[config.mk]
export PLATFORM = asap7
export DESIGN_NAME = blood_alarm_controller
export DESIGN_NICKNAME = d
export VERILOG_FILES = /design/src/rtl/blood_alarm_controller.sv
export SDC_FILE = /design/constraint.sdc
export NUM_CORES = 1
export LEC_CHECK = 0
export ABC_AREA = 1
export BUFFER_PORTS_ARGS = -buffer_cell BUFx2_ASAP7_75t_R
export CAP_MARGIN = 25
export CORE_ASPECT_RATIO = 0.9
export CORE_MARGIN = 1.5
export CORE_UTILIZATION = 50
export CORNER = BC
export CTS_CLUSTER_DIAMETER = 50
export DETAILED_ROUTE_END_ITERATION = 10
export PLACE_DENSITY = 0.76
export SLEW_MARGIN = 20
export SYNTH_ARGS = -nofsm -noshare
export SYNTH_HDL_FRONTEND = slang
export SYNTH_SLANG_ARGS = --single-unit
[constraint.sdc]
# times in ps, capacitances in fF
create_clock -name clk -period 370 [get_ports clk]
set_input_delay 37 -clock clk [delete_from_list [all_inputs] [get_ports clk]]
set_output_delay 37 -clock clk [all_outputs]
set_load 2 [all_outputs]
[src/rtl/blood_alarm_controller.sv]
// Alarm stage after bloodAbnormalityDetector: persistence filter, latched alarm,
// acknowledge/recover sequencing and a saturating alarm-event counter.
module blood_alarm_controller #(
  parameter int PERSIST = 3,
  parameter int CLEAR   = 2,
  parameter int CNT_W   = 8
) (
  input  logic             clk,
  input  logic             rst,
  input  logic             sampleValid,
  input  logic             bloodAbnormality,
  input  logic             alarmAck,
  output logic             alarm,
  output logic [1:0]       state,
  output logic [3:0]       streak,
  output logic [CNT_W-1:0] eventCount
);

  typedef enum logic [1:0] {
    NORMAL  = 2'b00,
    SUSPECT = 2'b01,
    ALARM   = 2'b10,
    RECOVER = 2'b11
  } stateT;

  localparam logic [3:0] PERSIST4 = 4'(PERSIST);
  localparam logic [3:0] CLEAR4   = 4'(CLEAR);

  stateT      stateQ;
  logic [3:0] normRun;
  logic       isAbn;
  logic       isNrm;
  logic [3:0] streakNext;
  logic [3:0] normRunInc;
  logic       goAlarm;

  assign isAbn      = sampleValid & bloodAbnormality;
  assign isNrm      = sampleValid & ~bloodAbnormality;
  assign normRunInc = (normRun == 4'hF) ? normRun : normRun + 4'd1;
  assign state      = stateQ;

  always_comb begin
    streakNext = streak;
    if (isAbn) begin
      streakNext = (streak == 4'hF) ? streak : streak + 4'd1;
    end else if (isNrm) begin
      streakNext = 4'd0;
    end
  end

  // Every path into ALARM; shared so the event counter sees one strobe.
  always_comb begin
    goAlarm = 1'b0;
    case (stateQ)
      NORMAL:  goAlarm = isAbn && (PERSIST4 == 4'd1);
      SUSPECT: goAlarm = isAbn && (streakNext >= PERSIST4);
      RECOVER: goAlarm = isAbn;
      default: goAlarm = 1'b0;
    endcase
  end

  always_ff @(posedge clk) begin
    if (rst) begin
      stateQ     <= NORMAL;
      alarm      <= 1'b0;
      streak     <= 4'd0;
      normRun    <= 4'd0;
      eventCount <= '0;
    end else begin
      streak <= streakNext;

      if (isAbn) begin
        normRun <= 4'd0;
      end else if (isNrm && stateQ == RECOVER) begin
        normRun <= normRunInc;
      end

      if (goAlarm && eventCount != {CNT_W{1'b1}}) begin
        eventCount <= eventCount + 1'b1;
      end

      case (stateQ)
        NORMAL: begin
          if (goAlarm) begin
            stateQ <= ALARM;
            alarm  <= 1'b1;
          end else if (isAbn) begin
            stateQ <= SUSPECT;
          end
        end
        SUSPECT: begin
          if (goAlarm) begin
            stateQ <= ALARM;
            alarm  <= 1'b1;
          end else if (isNrm) begin
            stateQ <= NORMAL;
          end
        end
        ALARM: begin
          // A sample arriving with the ack must not count toward CLEAR.
          if (alarmAck) begin
            stateQ  <= RECOVER;
            alarm   <= 1'b0;
            normRun <= 4'd0;
          end
        end
        RECOVER: begin
          if (goAlarm) begin
            stateQ <= ALARM;
            alarm  <= 1'b1;
          end else if (isNrm && normRunInc >= CLEAR4) begin
            stateQ <= NORMAL;
          end
        end
        default: begin
          stateQ <= NORMAL;
          alarm  <= 1'b0;
        end
      endcase
    end
  end

endmodule

# Word-level counts from Yosys, hierarchy flattened
# Cells that the tools add are included.
# totals
word_cells	52
register_bits	19
# classes
reduce_logical	8
mux	20
bitwise	3
order_cmp	2
add_sub_neg	3
eq_ne	11
# ops
operator	n
4-bit two-way mux	8
2-bit two-way mux	7
4-bit by 1-bit adder with 4-bit output, second input constant	2
8-bit by 1-bit adder with 8-bit output, second input constant	1
4-bit equality test, second input constant	2
4-bit by 2-bit >= comparator with 1-bit output, second input constant	2
8-bit inequality test, second input constant	1
2-bit case mux with 4 select lines	1
3-bit inequality test, second input constant	2
2-bit equality test, second input constant	2
1-bit logical AND	4
1-bit case mux with 2 select lines	2
4-bit AND reduction	1
3-bit by 2-bit inequality test with 1-bit output, second input constant	1
3-bit OR reduction	1
1-bit bitwise AND	2
2-bit by 1-bit equality test with 1-bit output, second input constant	1
2-bit logical NOT	1
1-bit two-way mux	2
2-bit by 1-bit inequality test with 1-bit output, second input constant	1
2-bit inequality test, second input constant	1
2-bit AND reduction	1
1-bit inverter	1

# Longest topological paths before layout
# Gate-level depths: netlist (run 1).
# depth
word_depth	9
mapped_depth	10
mapped_depth_nobuf	10

# Worst setup path after synthesis (run 1)
# OpenSTA, ideal clock, no wires.
# synth_timing
path_type	reg2reg
startpoint	register eventCount[0]
endpoint	register eventCount[0]
stages_incl_launch_ff	11
required_time_ps	356.1
path_slack_ps	173.3
period_less_slack_ps	196.7
arrival_ps	182.8
n_path_buf	0
setup_time_ps	13.9
path_cell_list	DFFHQNx1 > NOR2x2 > NAND2x2 > NOR2x2 > NAND2x2 > NOR2x2 > AND2x4 > NAND2x2 > AND2x4 > NAND2x1 > AOI21x1
# synth_via
elab_chain_cells	2
word_cells_on_any_way	3
classes_between	add/sub: 1; eq/ne: 1; reduce/logical: 1
# synth_rtl
element	line	text
start: declaration	16	output logic [CNT_W-1:0] eventCount
start signal: assignment	79	eventCount <= eventCount + 1'b1;
branches (longest 2 deep; another with 8-bit by 1-bit adder with 8-bit output)	n/a	
# Several ways; the timed one is not identified.
# A chain may end at the register's enable or synchronous reset.

# Worst setup path after layout (run 1)
# layout_timing
startpoint	register streak[0]
endpoint	register eventCount[5]
# layout_via
elab_chain_cells	7
word_cells_on_any_way	9
classes_between	add/sub: 1; order compare: 1; eq/ne: 1; mux: 4; reduce/logical: 2
# layout_rtl
element	line	text
start: declaration	15	output logic [3:0] streak,
start signal: assignment	70	streak <= streakNext;
4-bit by 1-bit adder with 4-bit output or 4-bit equality test (tied branches)	45	streakNext = (streak == 4'hF) ? streak : streak + 4'd1;
4-bit two-way mux	45	
4-bit two-way mux *	44	if (isAbn) begin
4-bit by 2-bit >= comparator with 1-bit output *	56	SUSPECT: goAlarm = isAbn && (streakNext >= PERSIST4);
1-bit logical AND *	56	
1-bit case mux with 2 select lines *	54	case (stateQ)
1-bit logical AND *	78	if (goAlarm && eventCount != {CNT_W{1'b1}}) begin
# Every way passes the cells marked *; elsewhere a longest branch is shown, timed or not.

==> impl_results.html, run 1 <==
<table>
<tr><th>Metric</th><th>Value</th></tr>
<tr><th colspan="2">Yosys</th></tr>
<tr><td>Sequential cell area fraction in the yosys report</td><td>30.8%</td></tr>
<tr><td>Synth unique cells</td><td>26</td></tr>
<tr><td>Number of warnings reported in the yosys synthesis log</td><td>1</td></tr>
<tr><td>Top area cells in the synthesized netlist</td><td>DFFHQNx1, AOI21x1, NAND2x1</td></tr>
<tr><td>Cell area after synthesis</td><td>18.0 sq um</td></tr>
<tr><td>Main combinational cell family by area after synthesis</td><td>simple AND/OR/NAND/NOR gates</td></tr>
<tr><td>Adder-cell share of the synthesized area</td><td>0%</td></tr>
<tr><td>Compound-cell area share of the yosys netlist</td><td>23.4%</td></tr>
<tr><td>Flop and latch count out of synthesis</td><td>19</td></tr>
<tr><td>Area share of and/or/nand/nor cells after synthesis</td><td>28.0%</td></tr>
<tr><td>Area share of xor/xnor cells in the synthesized design</td><td>6.33%</td></tr>
<tr><td>Proportion of netlist area held by the largest area contributor</td><td>30.8%</td></tr>
<tr><td>Synthesized netlist net count</td><td>151</td></tr>
<tr><td>Cell taking the most area after synthesis</td><td>DFFHQNx1</td></tr>
<tr><td>Instance count of the mapped netlist</td><td>146</td></tr>
<tr><td>Mean post-synth cell area</td><td>0.123 sq um</td></tr>
<tr><th colspan="2">Pwr</th></tr>
<tr><td>Sequential fraction of design power</td><td>53.2%</td></tr>
<tr><td>Peak ir drop on the vdd network</td><td>1890 uV</td></tr>
<tr><td>Cell leakage power</td><td>12.5 nW</td></tr>
<tr><td>Switching portion of total power</td><td>24.9%</td></tr>
<tr><td>Internal power of the cells</td><td>0.113 mW</td></tr>
<tr><td>Power density normalized to cell area</td><td>7350 mW/mm^2</td></tr>
<tr><td>Clk network pwr share</td><td>36.6%</td></tr>
<tr><td>Psw</td><td>0.0374 mW</td></tr>
<tr><td>Logic gate share of total power</td><td>10.2%</td></tr>
<tr><th colspan="2">Route</th></tr>
<tr><td>Total detailed-routing wirelength</td><td>276 um</td></tr>
<tr><td>Antenna Nets Post-Route</td><td>0</td></tr>
<tr><td>Vias per std cell</td><td>5.58</td></tr>
<tr><td>DRC violation count after routing</td><td>0</td></tr>
<tr><td>Number of detailed-routing iterations run before antenna repair</td><td>2</td></tr>
<tr><td>Starting DRT DRC Count</td><td>11</td></tr>
<tr><td>DR vias</td><td>1143</td></tr>
<tr><td>Per-cell routed wire length</td><td>1.35 um</td></tr>
<tr><th colspan="2">Floorplan</th></tr>
<tr><td>Total Die Area</td><td>81.0 sq um</td></tr>
<tr><td>Chip width</td><td>9.32 um</td></tr>
<tr><td>Starting Density</td><td>53.1%</td></tr>
<tr><td>IO Count</td><td>20</td></tr>
<tr><td>Number of placement rows</td><td>20</td></tr>
<tr><td>Core outline area</td><td>33.8 sq um</td></tr>
<tr><td>DIE HEIGHT</td><td>8.69 um</td></tr>
<tr><th colspan="2">STA</th></tr>
<tr><td>Number of hold-slack violations in the final timing report</td><td>0</td></tr>
<tr><td>Tightest Pin Transition</td><td>69.0 ps</td></tr>
<tr><td>Post-route worst hold slack</td><td>23.8 ps</td></tr>
<tr><td>Slew headroom</td><td>78.4%</td></tr>
<tr><td>RSZ-0062 raised after global routing</td><td>no</td></tr>
<tr><td>Total Negative Setup Slacks</td><td>0 ps</td></tr>
<tr><td>Fin Clk Skew</td><td>3.04 ps</td></tr>
<tr><td>Achievable Freq</td><td>4.72 GHz</td></tr>
<tr><td>Clock period minus worst slack</td><td>212 ps</td></tr>
<tr><td>Fin crit share</td><td>57.3%</td></tr>
<tr><td>Number of slew-limit violations in the final report</td><td>0</td></tr>
<tr><td>Final setup fails</td><td>0</td></tr>
<tr><th colspan="2">Final layout</th></tr>
<tr><td>Fillers</td><td>191</td></tr>
<tr><td>Fraction of final layout cells with drive strength greater than 1</td><td>34.5%</td></tr>
<tr><td>Area Overhead vs Synth</td><td>13.9%</td></tr>
<tr><td>Area of all placed cells without fillers</td><td>20.5 sq um</td></tr>
<tr><td>Antenna fix cells</td><td>0</td></tr>
<tr><td>Net count of the finished layout</td><td>171</td></tr>
<tr><th colspan="2">CTS</th></tr>
<tr><td>Sink count of the clock tree</td><td>19</td></tr>
<tr><td># hold bufs at CTS</td><td>0</td></tr>
<tr><td>Number of buffers added for setup after CTS</td><td>0</td></tr>
<tr><td>Worst-Skew Late Latency</td><td>35 ps</td></tr>
<tr><td>H-tree depth</td><td>1</td></tr>
<tr><td>Clock Pin Slew Worst Setup and Hold Paths</td><td>24 ps</td></tr>
<tr><td>Deepest clock path buffer count</td><td>2</td></tr>
<tr><td>Gates resized, CTS repair</td><td>0</td></tr>
<tr><td>TritonCTS buffer count</td><td>3</td></tr>
<tr><td>Root Buffer</td><td>BUFx2</td></tr>
<tr><td>TritonCTS clock tree</td><td>done</td></tr>
<tr><th colspan="2">GRT</th></tr>
<tr><td>Number of global-route vias before repair</td><td>1141</td></tr>
<tr><td>Most congested layer reported by global routing</td><td>M2</td></tr>
<tr><td>Total Routing Usage GR</td><td>4.59%</td></tr>
<tr><td>Sum of overflow across all layers after global routing</td><td>0</td></tr>
<tr><td>Grt M3 use</td><td>8.85%</td></tr>
<tr><td>M4 track demand over resource in global routing</td><td>1.70%</td></tr>
<tr><td>Global-route wire length before repair</td><td>494 um</td></tr>
<tr><td>Maximum number of pins on one net before global-route repair</td><td>13</td></tr>
<tr><td>Global routing usage on M2</td><td>9.73%</td></tr>
<tr><th colspan="2">Setup path</th></tr>
<tr><td>Kind of capture point of the worst setup path</td><td>flop</td></tr>
<tr><td>CP Max Fanout</td><td>10</td></tr>
<tr><td>Required time of the critical path</td><td>394 ps</td></tr>
<tr><td>Minimum setup slack among reg-to-reg paths</td><td>158 ps</td></tr>
<tr><td>Element type at the critical path start</td><td>flop</td></tr>
<tr><td>Arrival time at the worst endpoint</td><td>236 ps</td></tr>
<tr><td>Critical path type</td><td>reg -&gt; reg</td></tr>
<tr><th colspan="2">Hold path</th></tr>
<tr><td>Worst Hold Class</td><td>in -&gt; reg</td></tr>
<tr><th colspan="2">Place</th></tr>
<tr><td>Weighted congestion reported at the end of routability-driven placement</td><td>0.492</td></tr>
<tr><td>Half-perimeter wire length after placement</td><td>225 um</td></tr>
<tr><td>Port-buffer cells</td><td>19</td></tr>
<tr><td>Area after DPL</td><td>20.0 sq um</td></tr>
<tr><th colspan="2">Run</th></tr>
<tr><td>Number of violations of the max-capacitance limit</td><td>0</td></tr>
<tr><th colspan="2">Outcome</th></tr>
<tr><td>Result of the run</td><td>finished, final reports clean</td></tr>
</table>
state kept, by name, indices dropped and copies added (netlist names):
register and flops:
state 2, eventCount 8, streak 4, normRun 4, alarm 1
layer usage:
| layer | vias to the layer above | routed length, um |
|---|---|---|
| M7 | - | 0 |
| M4 | 16 | 17 |
| M5 | 0 | 11 |
| M1 | 490 | - |
| M3 | 49 | 135 |
| M2 | 588 | 112 |
| M6 | 0 | 0 |
worst max-delay path, cell delays in order, from the launching register on:
cell,delay (ps)
DFFHQNx1,68
XOR2x1,24
AOI21x1,10
OAI21x1,12
NAND2x1,12
AOI21x1,29
AND2x4,25
NAND2x1,9
AOI21x1,9
placed cells by master, fill, tap and decap left out:
cell	instances
AND2x2	5
AND2x4	3
AND3x1	4
AO21x1	9
AO221x1	1
AO32x1	1
AOI21x1	15
AOI22x1	1
BUFx12	1
BUFx2	22
DFFHQNx1	19
INVx1	24
INVx2	6
INVx8	1
NAND2x1	14
NAND2x2	3
NOR2x1	10
NOR2x2	5
NOR3x1	1
NOR3x2	1
OA211x2	3
OA21x2	1
OAI21x1	7
OR3x1	1
XOR2x1	1
XOR2x2	6
synth_stat cells:
cell type	count
AND2x2	5
AND2x4	3
AND3x1	4
AO21x1	9
AO221x1	1
AO32x1	1
AOI21x1	15
AOI22x1	1
BUFx2	1
BUFx6f	3
DFFHQNx1	19
INVx1	24
INVx2	6
INVx8	1
NAND2x1	14
NAND2x2	3
NOR2x1	10
NOR2x2	5
NOR3x1	1
NOR3x2	1
OA211x2	3
OA21x2	1
OAI21x1	7
OR3x1	1
XOR2x1	1
XOR2x2	6
power groups by stage:
| stage | logic, mW | registers (mW) | clock network (mW) |
|---|---|---|---|
| after global routing | 0.0162 | 0.0802 | 0.0582 |
| after global placement | 0.0152 | 0.0832 | 0 |
| final | 0.0153 | 0.0801 | 0.0551 |
| after detailed placement | 0.0154 | 0.0833 | 0 |
| after CTS | 0.0154 | 0.0801 | 0.0554 |
| after floorplan | 0.0146 | 0.0822 | 0 |
metrics by stage:
step	power, mW	setup slack [ps]	utilization [%]	std cells
floorplan	0.0968	173	-	146
global placement	0.0984	158	59.2	201
detailed placement	0.0986	154	59.2	201
CTS	0.151	158	60.5	205
global route	0.155	149	60.5	205
finish	0.151	158	60.5	205
layout make-up:
cell class,instances,area [sq um],share of cell area (%)
Sequential cell,19,5.54,27.1
Tap cell,40,1.17,5.70
Multi-Input combinational cell,92,10.4,50.7
Inverter,31,1.55,7.55
Clock buffer,4,0.452,2.21
Timing Repair Buffer,19,1.39,6.77
logic make-up (layout without fill, tap and decap cells):
| kind of cell | after synthesis | in the layout |
|---|---|---|
| flip-flops | 19 | 19 |
| AO/OA/AOI/OAI | 38 | 38 |
| buffers and inverters | 35 | 54 |
| XOR/XNOR | 7 | 7 |
| AND/OR/NAND/NOR | 47 | 47 |
path summary, 6_finish.rpt:
path                                 start       endpoint  cells past startpoint
worst max-delay path             streak[0]  eventCount[5]                      8
worst min-delay path                   rst       state[1]                      2
worst max register to register   streak[0]  eventCount[5]                      8
worst min register to register  normRun[3]     normRun[3]                      1
Note: power is estimated with default switching activity, not from simulation.
==> run 2, diff against run 1 <==
Clock period 370 ps to 220 ps, I/O delays scaled along.
==> impl_results.html, run 2 (synthesis gave the netlist of run 1 again) <==
<table>
<tr><th>Metric</th><th>Value</th></tr>
<tr><th colspan="2">STA</th></tr>
<tr><td>RSZ-0062 raised after global routing</td><td>no (unchanged)</td></tr>
<tr><td>Setup WS post-layout</td><td>14.6 ps (was 158 ps)</td></tr>
<tr><td>Number of hold-slack violations in the final timing report</td><td>0 (unchanged)</td></tr>
<tr><td>Post-route worst hold slack</td><td>9.20 ps (was 23.8 ps)</td></tr>
<tr><td>Slew headroom</td><td>80.6% (was 78.4%)</td></tr>
<tr><td>Number of slew-limit violations in the final report</td><td>0 (unchanged)</td></tr>
<tr><td>Total Negative Setup Slacks</td><td>0 ps (unchanged)</td></tr>
<tr><td>Final setup fails</td><td>0 (unchanged)</td></tr>
<tr><td>Fin Clk Skew</td><td>2.75 ps (was 3.04 ps)</td></tr>
<tr><td>Achievable Freq</td><td>4.87 GHz (was 4.72 GHz)</td></tr>
<tr><td>Fin crit share</td><td>93.4% (was 57.3%)</td></tr>
<tr><td>Tightest Pin Transition</td><td>62.1 ps (was 69.0 ps)</td></tr>
<tr><td>Clock period minus worst slack</td><td>205 ps (was 212 ps)</td></tr>
<tr><th colspan="2">Place</th></tr>
<tr><td>Weighted congestion reported at the end of routability-driven placement</td><td>0.483 (was 0.492)</td></tr>
<tr><td>Worst Setup Slack post-DPL</td><td>18.3 ps (was 154 ps)</td></tr>
<tr><td>Cell count after placement</td><td>204 (was 201)</td></tr>
<tr><td>Half-perimeter wire length after placement</td><td>233 um (was 225 um)</td></tr>
<tr><td>Port-buffer cells</td><td>19 (unchanged)</td></tr>
<tr><th colspan="2">Setup path</th></tr>
<tr><td>Cells along the critical path</td><td>NOR2x2 -&gt; NAND2x2 -&gt; NOR2x2 -&gt; NAND2x2 -&gt; NOR2x2 -&gt; AND2x4 -&gt; NAND2x2 -&gt; AND2x4 -&gt; NAND2x1 -&gt; AOI21x1 (was XOR2x1 -&gt; AOI21x1 -&gt; OAI21x1 -&gt; NAND2x1 -&gt; AOI21x1 -&gt; AND2x4 -&gt; NAND2x1 -&gt; AOI21x1)</td></tr>
<tr><td>Critical path type</td><td>reg -&gt; reg (unchanged)</td></tr>
<tr><td>Kind of capture point of the worst setup path</td><td>flop (unchanged)</td></tr>
<tr><td>Slowest stage cell, crit path</td><td>DFFHQNx1 (unchanged)</td></tr>
<tr><td>CP Max Fanout</td><td>8 (was 10)</td></tr>
<tr><td>Delay of the slowest cell on the worst path</td><td>55 ps (was 68 ps)</td></tr>
<tr><td>Arrival time at the worst endpoint</td><td>228 ps (was 236 ps)</td></tr>
<tr><td>Required time of the critical path</td><td>243 ps (was 394 ps)</td></tr>
<tr><td>Crit path buffers/inverters</td><td>0 (unchanged)</td></tr>
<tr><td>Element type at the critical path start</td><td>flop (unchanged)</td></tr>
<tr><td>Crit path max-delay family</td><td>simple AND/OR/NAND/NOR gates (was flip-flops)</td></tr>
<tr><th colspan="2">GRT</th></tr>
<tr><td>Total Routing Usage GR</td><td>4.49% (was 4.59%)</td></tr>
<tr><td>Sum of overflow across all layers after global routing</td><td>0 (unchanged)</td></tr>
<tr><td>Maximum number of pins on one net before global-route repair</td><td>13 (unchanged)</td></tr>
<tr><td>Global-route wire length before repair</td><td>480 um (was 494 um)</td></tr>
<tr><td>Number of global-route vias before repair</td><td>1120 (was 1141)</td></tr>
<tr><th colspan="2">Final layout</th></tr>
<tr><td>Registers with the most flip-flops</td><td>eventCount x8, normRun x4, streak x4 (unchanged)</td></tr>
<tr><td>Net count of the finished layout</td><td>174 (was 171)</td></tr>
<tr><td>Area Overhead vs Synth</td><td>15.3% (was 13.9%)</td></tr>
<tr><td>Largest register by flop count</td><td>eventCount (unchanged)</td></tr>
<tr><td>Largest register FFs</td><td>8 (unchanged)</td></tr>
<tr><td>Number of cells in the finished layout apart from fillers</td><td>208 (was 205)</td></tr>
<tr><td>Commonest cells after routing, fill and taps aside</td><td>INVx1, BUFx2, DFFHQNx1 (unchanged)</td></tr>
<tr><td>Most frequent standard cell in the layout excluding fill and tap cells</td><td>INVx1 (unchanged)</td></tr>
<tr><td>Antenna fix cells</td><td>0 (unchanged)</td></tr>
<tr><td>Fraction of final layout cells with drive strength greater than 1</td><td>35.7% (was 34.5%)</td></tr>
<tr><td>Fillers</td><td>182 (was 191)</td></tr>
<tr><th colspan="2">CTS</th></tr>
<tr><td># hold bufs at CTS</td><td>0 (unchanged)</td></tr>
<tr><td>TritonCTS buffer count</td><td>3 (unchanged)</td></tr>
<tr><td>Number of buffers added for setup after CTS</td><td>0 (unchanged)</td></tr>
<tr><td>Sink count of the clock tree</td><td>19 (unchanged)</td></tr>
<tr><td>Gates resized, CTS repair</td><td>0 (unchanged)</td></tr>
<tr><td>Root Buffer</td><td>BUFx2 (unchanged)</td></tr>
<tr><td>Clock Pin Slew Worst Setup and Hold Paths</td><td>25 ps (was 24 ps)</td></tr>
<tr><td>Worst-Skew Late Latency</td><td>34 ps (was 35 ps)</td></tr>
<tr><td>Deepest clock path buffer count</td><td>2 (unchanged)</td></tr>
<tr><td>H-tree depth</td><td>1 (unchanged)</td></tr>
<tr><td>TritonCTS clock tree</td><td>done (unchanged)</td></tr>
<tr><th colspan="2">Pwr</th></tr>
<tr><td>Power, Total</td><td>0.252 mW (was 0.151 mW)</td></tr>
<tr><td>Peak ir drop on the vdd network</td><td>3310 uV (was 1890 uV)</td></tr>
<tr><td>Cell leakage power</td><td>12.9 nW (was 12.5 nW)</td></tr>
<tr><td>Power density normalized to cell area</td><td>12200 mW/mm^2 (was 7350 mW/mm^2)</td></tr>
<tr><th colspan="2">Route</th></tr>
<tr><td>DR vias</td><td>1146 (was 1143)</td></tr>
<tr><td>Starting DRT DRC Count</td><td>6 (was 11)</td></tr>
<tr><td>Antenna Nets Post-Route</td><td>0 (unchanged)</td></tr>
<tr><td>Routed length on M3</td><td>136 um (was 135 um)</td></tr>
<tr><td>Total detailed-routing wirelength</td><td>276 um (unchanged)</td></tr>
<tr><td>M2 layer wirelength in the final routing</td><td>112 um (unchanged)</td></tr>
<tr><td>Vias per std cell</td><td>5.51 (was 5.58)</td></tr>
<tr><td>Topmost layer with routed signal wires</td><td>M5 (unchanged)</td></tr>
<tr><td>Number of detailed-routing iterations run before antenna repair</td><td>2 (unchanged)</td></tr>
<tr><td>Routed length on M4</td><td>17 um (unchanged)</td></tr>
<tr><td>Per-cell routed wire length</td><td>1.33 um (was 1.35 um)</td></tr>
<tr><td>DRC violation count after routing</td><td>0 (unchanged)</td></tr>
<tr><th colspan="2">Floorplan</th></tr>
<tr><td>Total Die Area</td><td>81.0 sq um (unchanged)</td></tr>
<tr><td>Starting Density</td><td>53.1% (unchanged)</td></tr>
<tr><td>IO Count</td><td>20 (unchanged)</td></tr>
<tr><td>Number of placement rows</td><td>20 (unchanged)</td></tr>
<tr><td>DIE HEIGHT</td><td>8.69 um (unchanged)</td></tr>
<tr><td>Core outline area</td><td>33.8 sq um (unchanged)</td></tr>
<tr><td>Chip width</td><td>9.32 um (unchanged)</td></tr>
<tr><th colspan="2">Hold path</th></tr>
<tr><td>Worst Hold Class</td><td>in -&gt; reg (unchanged)</td></tr>
<tr><th colspan="2">Outcome</th></tr>
<tr><td>Result of the run</td><td>finished, final reports clean (unchanged)</td></tr>
<tr><th colspan="2">Run</th></tr>
<tr><td>Number of violations of the max-capacitance limit</td><td>0 (unchanged)</td></tr>
</table>
[run 2: cell types whose count changed in the layout (fill, tap and decap cells not counted)]
cell	before	now
BUFx3	0	3
[run 2: layout make-up]
type,instances,area [sq um],share of cell area [%]
Multi-Input combinational cell,92,10.4,50.1
Tap cell,40,1.17,5.63
Inverter,31,1.55,7.45
Sequential cell,19,5.54,26.7
Timing Repair Buffer,22,1.65,7.95
Clock buffer,4,0.452,2.18
[run 2: final timing paths]
check	from	to	slack, ps	cells past startpoint
worst max-delay path	eventCount[1]	eventCount[6]	15	10
worst min-delay path	rst	eventCount[2]	9	2
worst max register to register	eventCount[1]	eventCount[6]	15	10
worst min register to register	normRun[3]	normRun[3]	40	1
[run 2: routing by layer]
metal	vias to the layer above	GRT usage, %
M1	498	-
M2	596	9.61
M3	38	8.85
M4	14	1.75
M5	0	1.70
M6	0	0
M7	-	0
[run 2: power breakdown]
| part | leakage (nW) | switching, mW | internal, mW | total [mW] |
|---|---|---|---|---|
| Combinational | 9.43 | 0.0176 | 0.0102 | 0.0278 |
| Sequential | 3.13 | 0.00207 | 0.131 | 0.133 |
| Clock | 0.359 | 0.0420 | 0.0492 | 0.0912 |
| Total | 12.9 | 0.0617 | 0.191 | 0.252 |
[run 2: per-stage QoR]
step                      utilization [%]  area, sq um
after floorplan                         -         18.0
after global placement               60.0         20.3
after detailed placement             60.0         20.3
after CTS                            61.3         20.7
after global routing                 61.3         20.7
final                                61.3         20.7
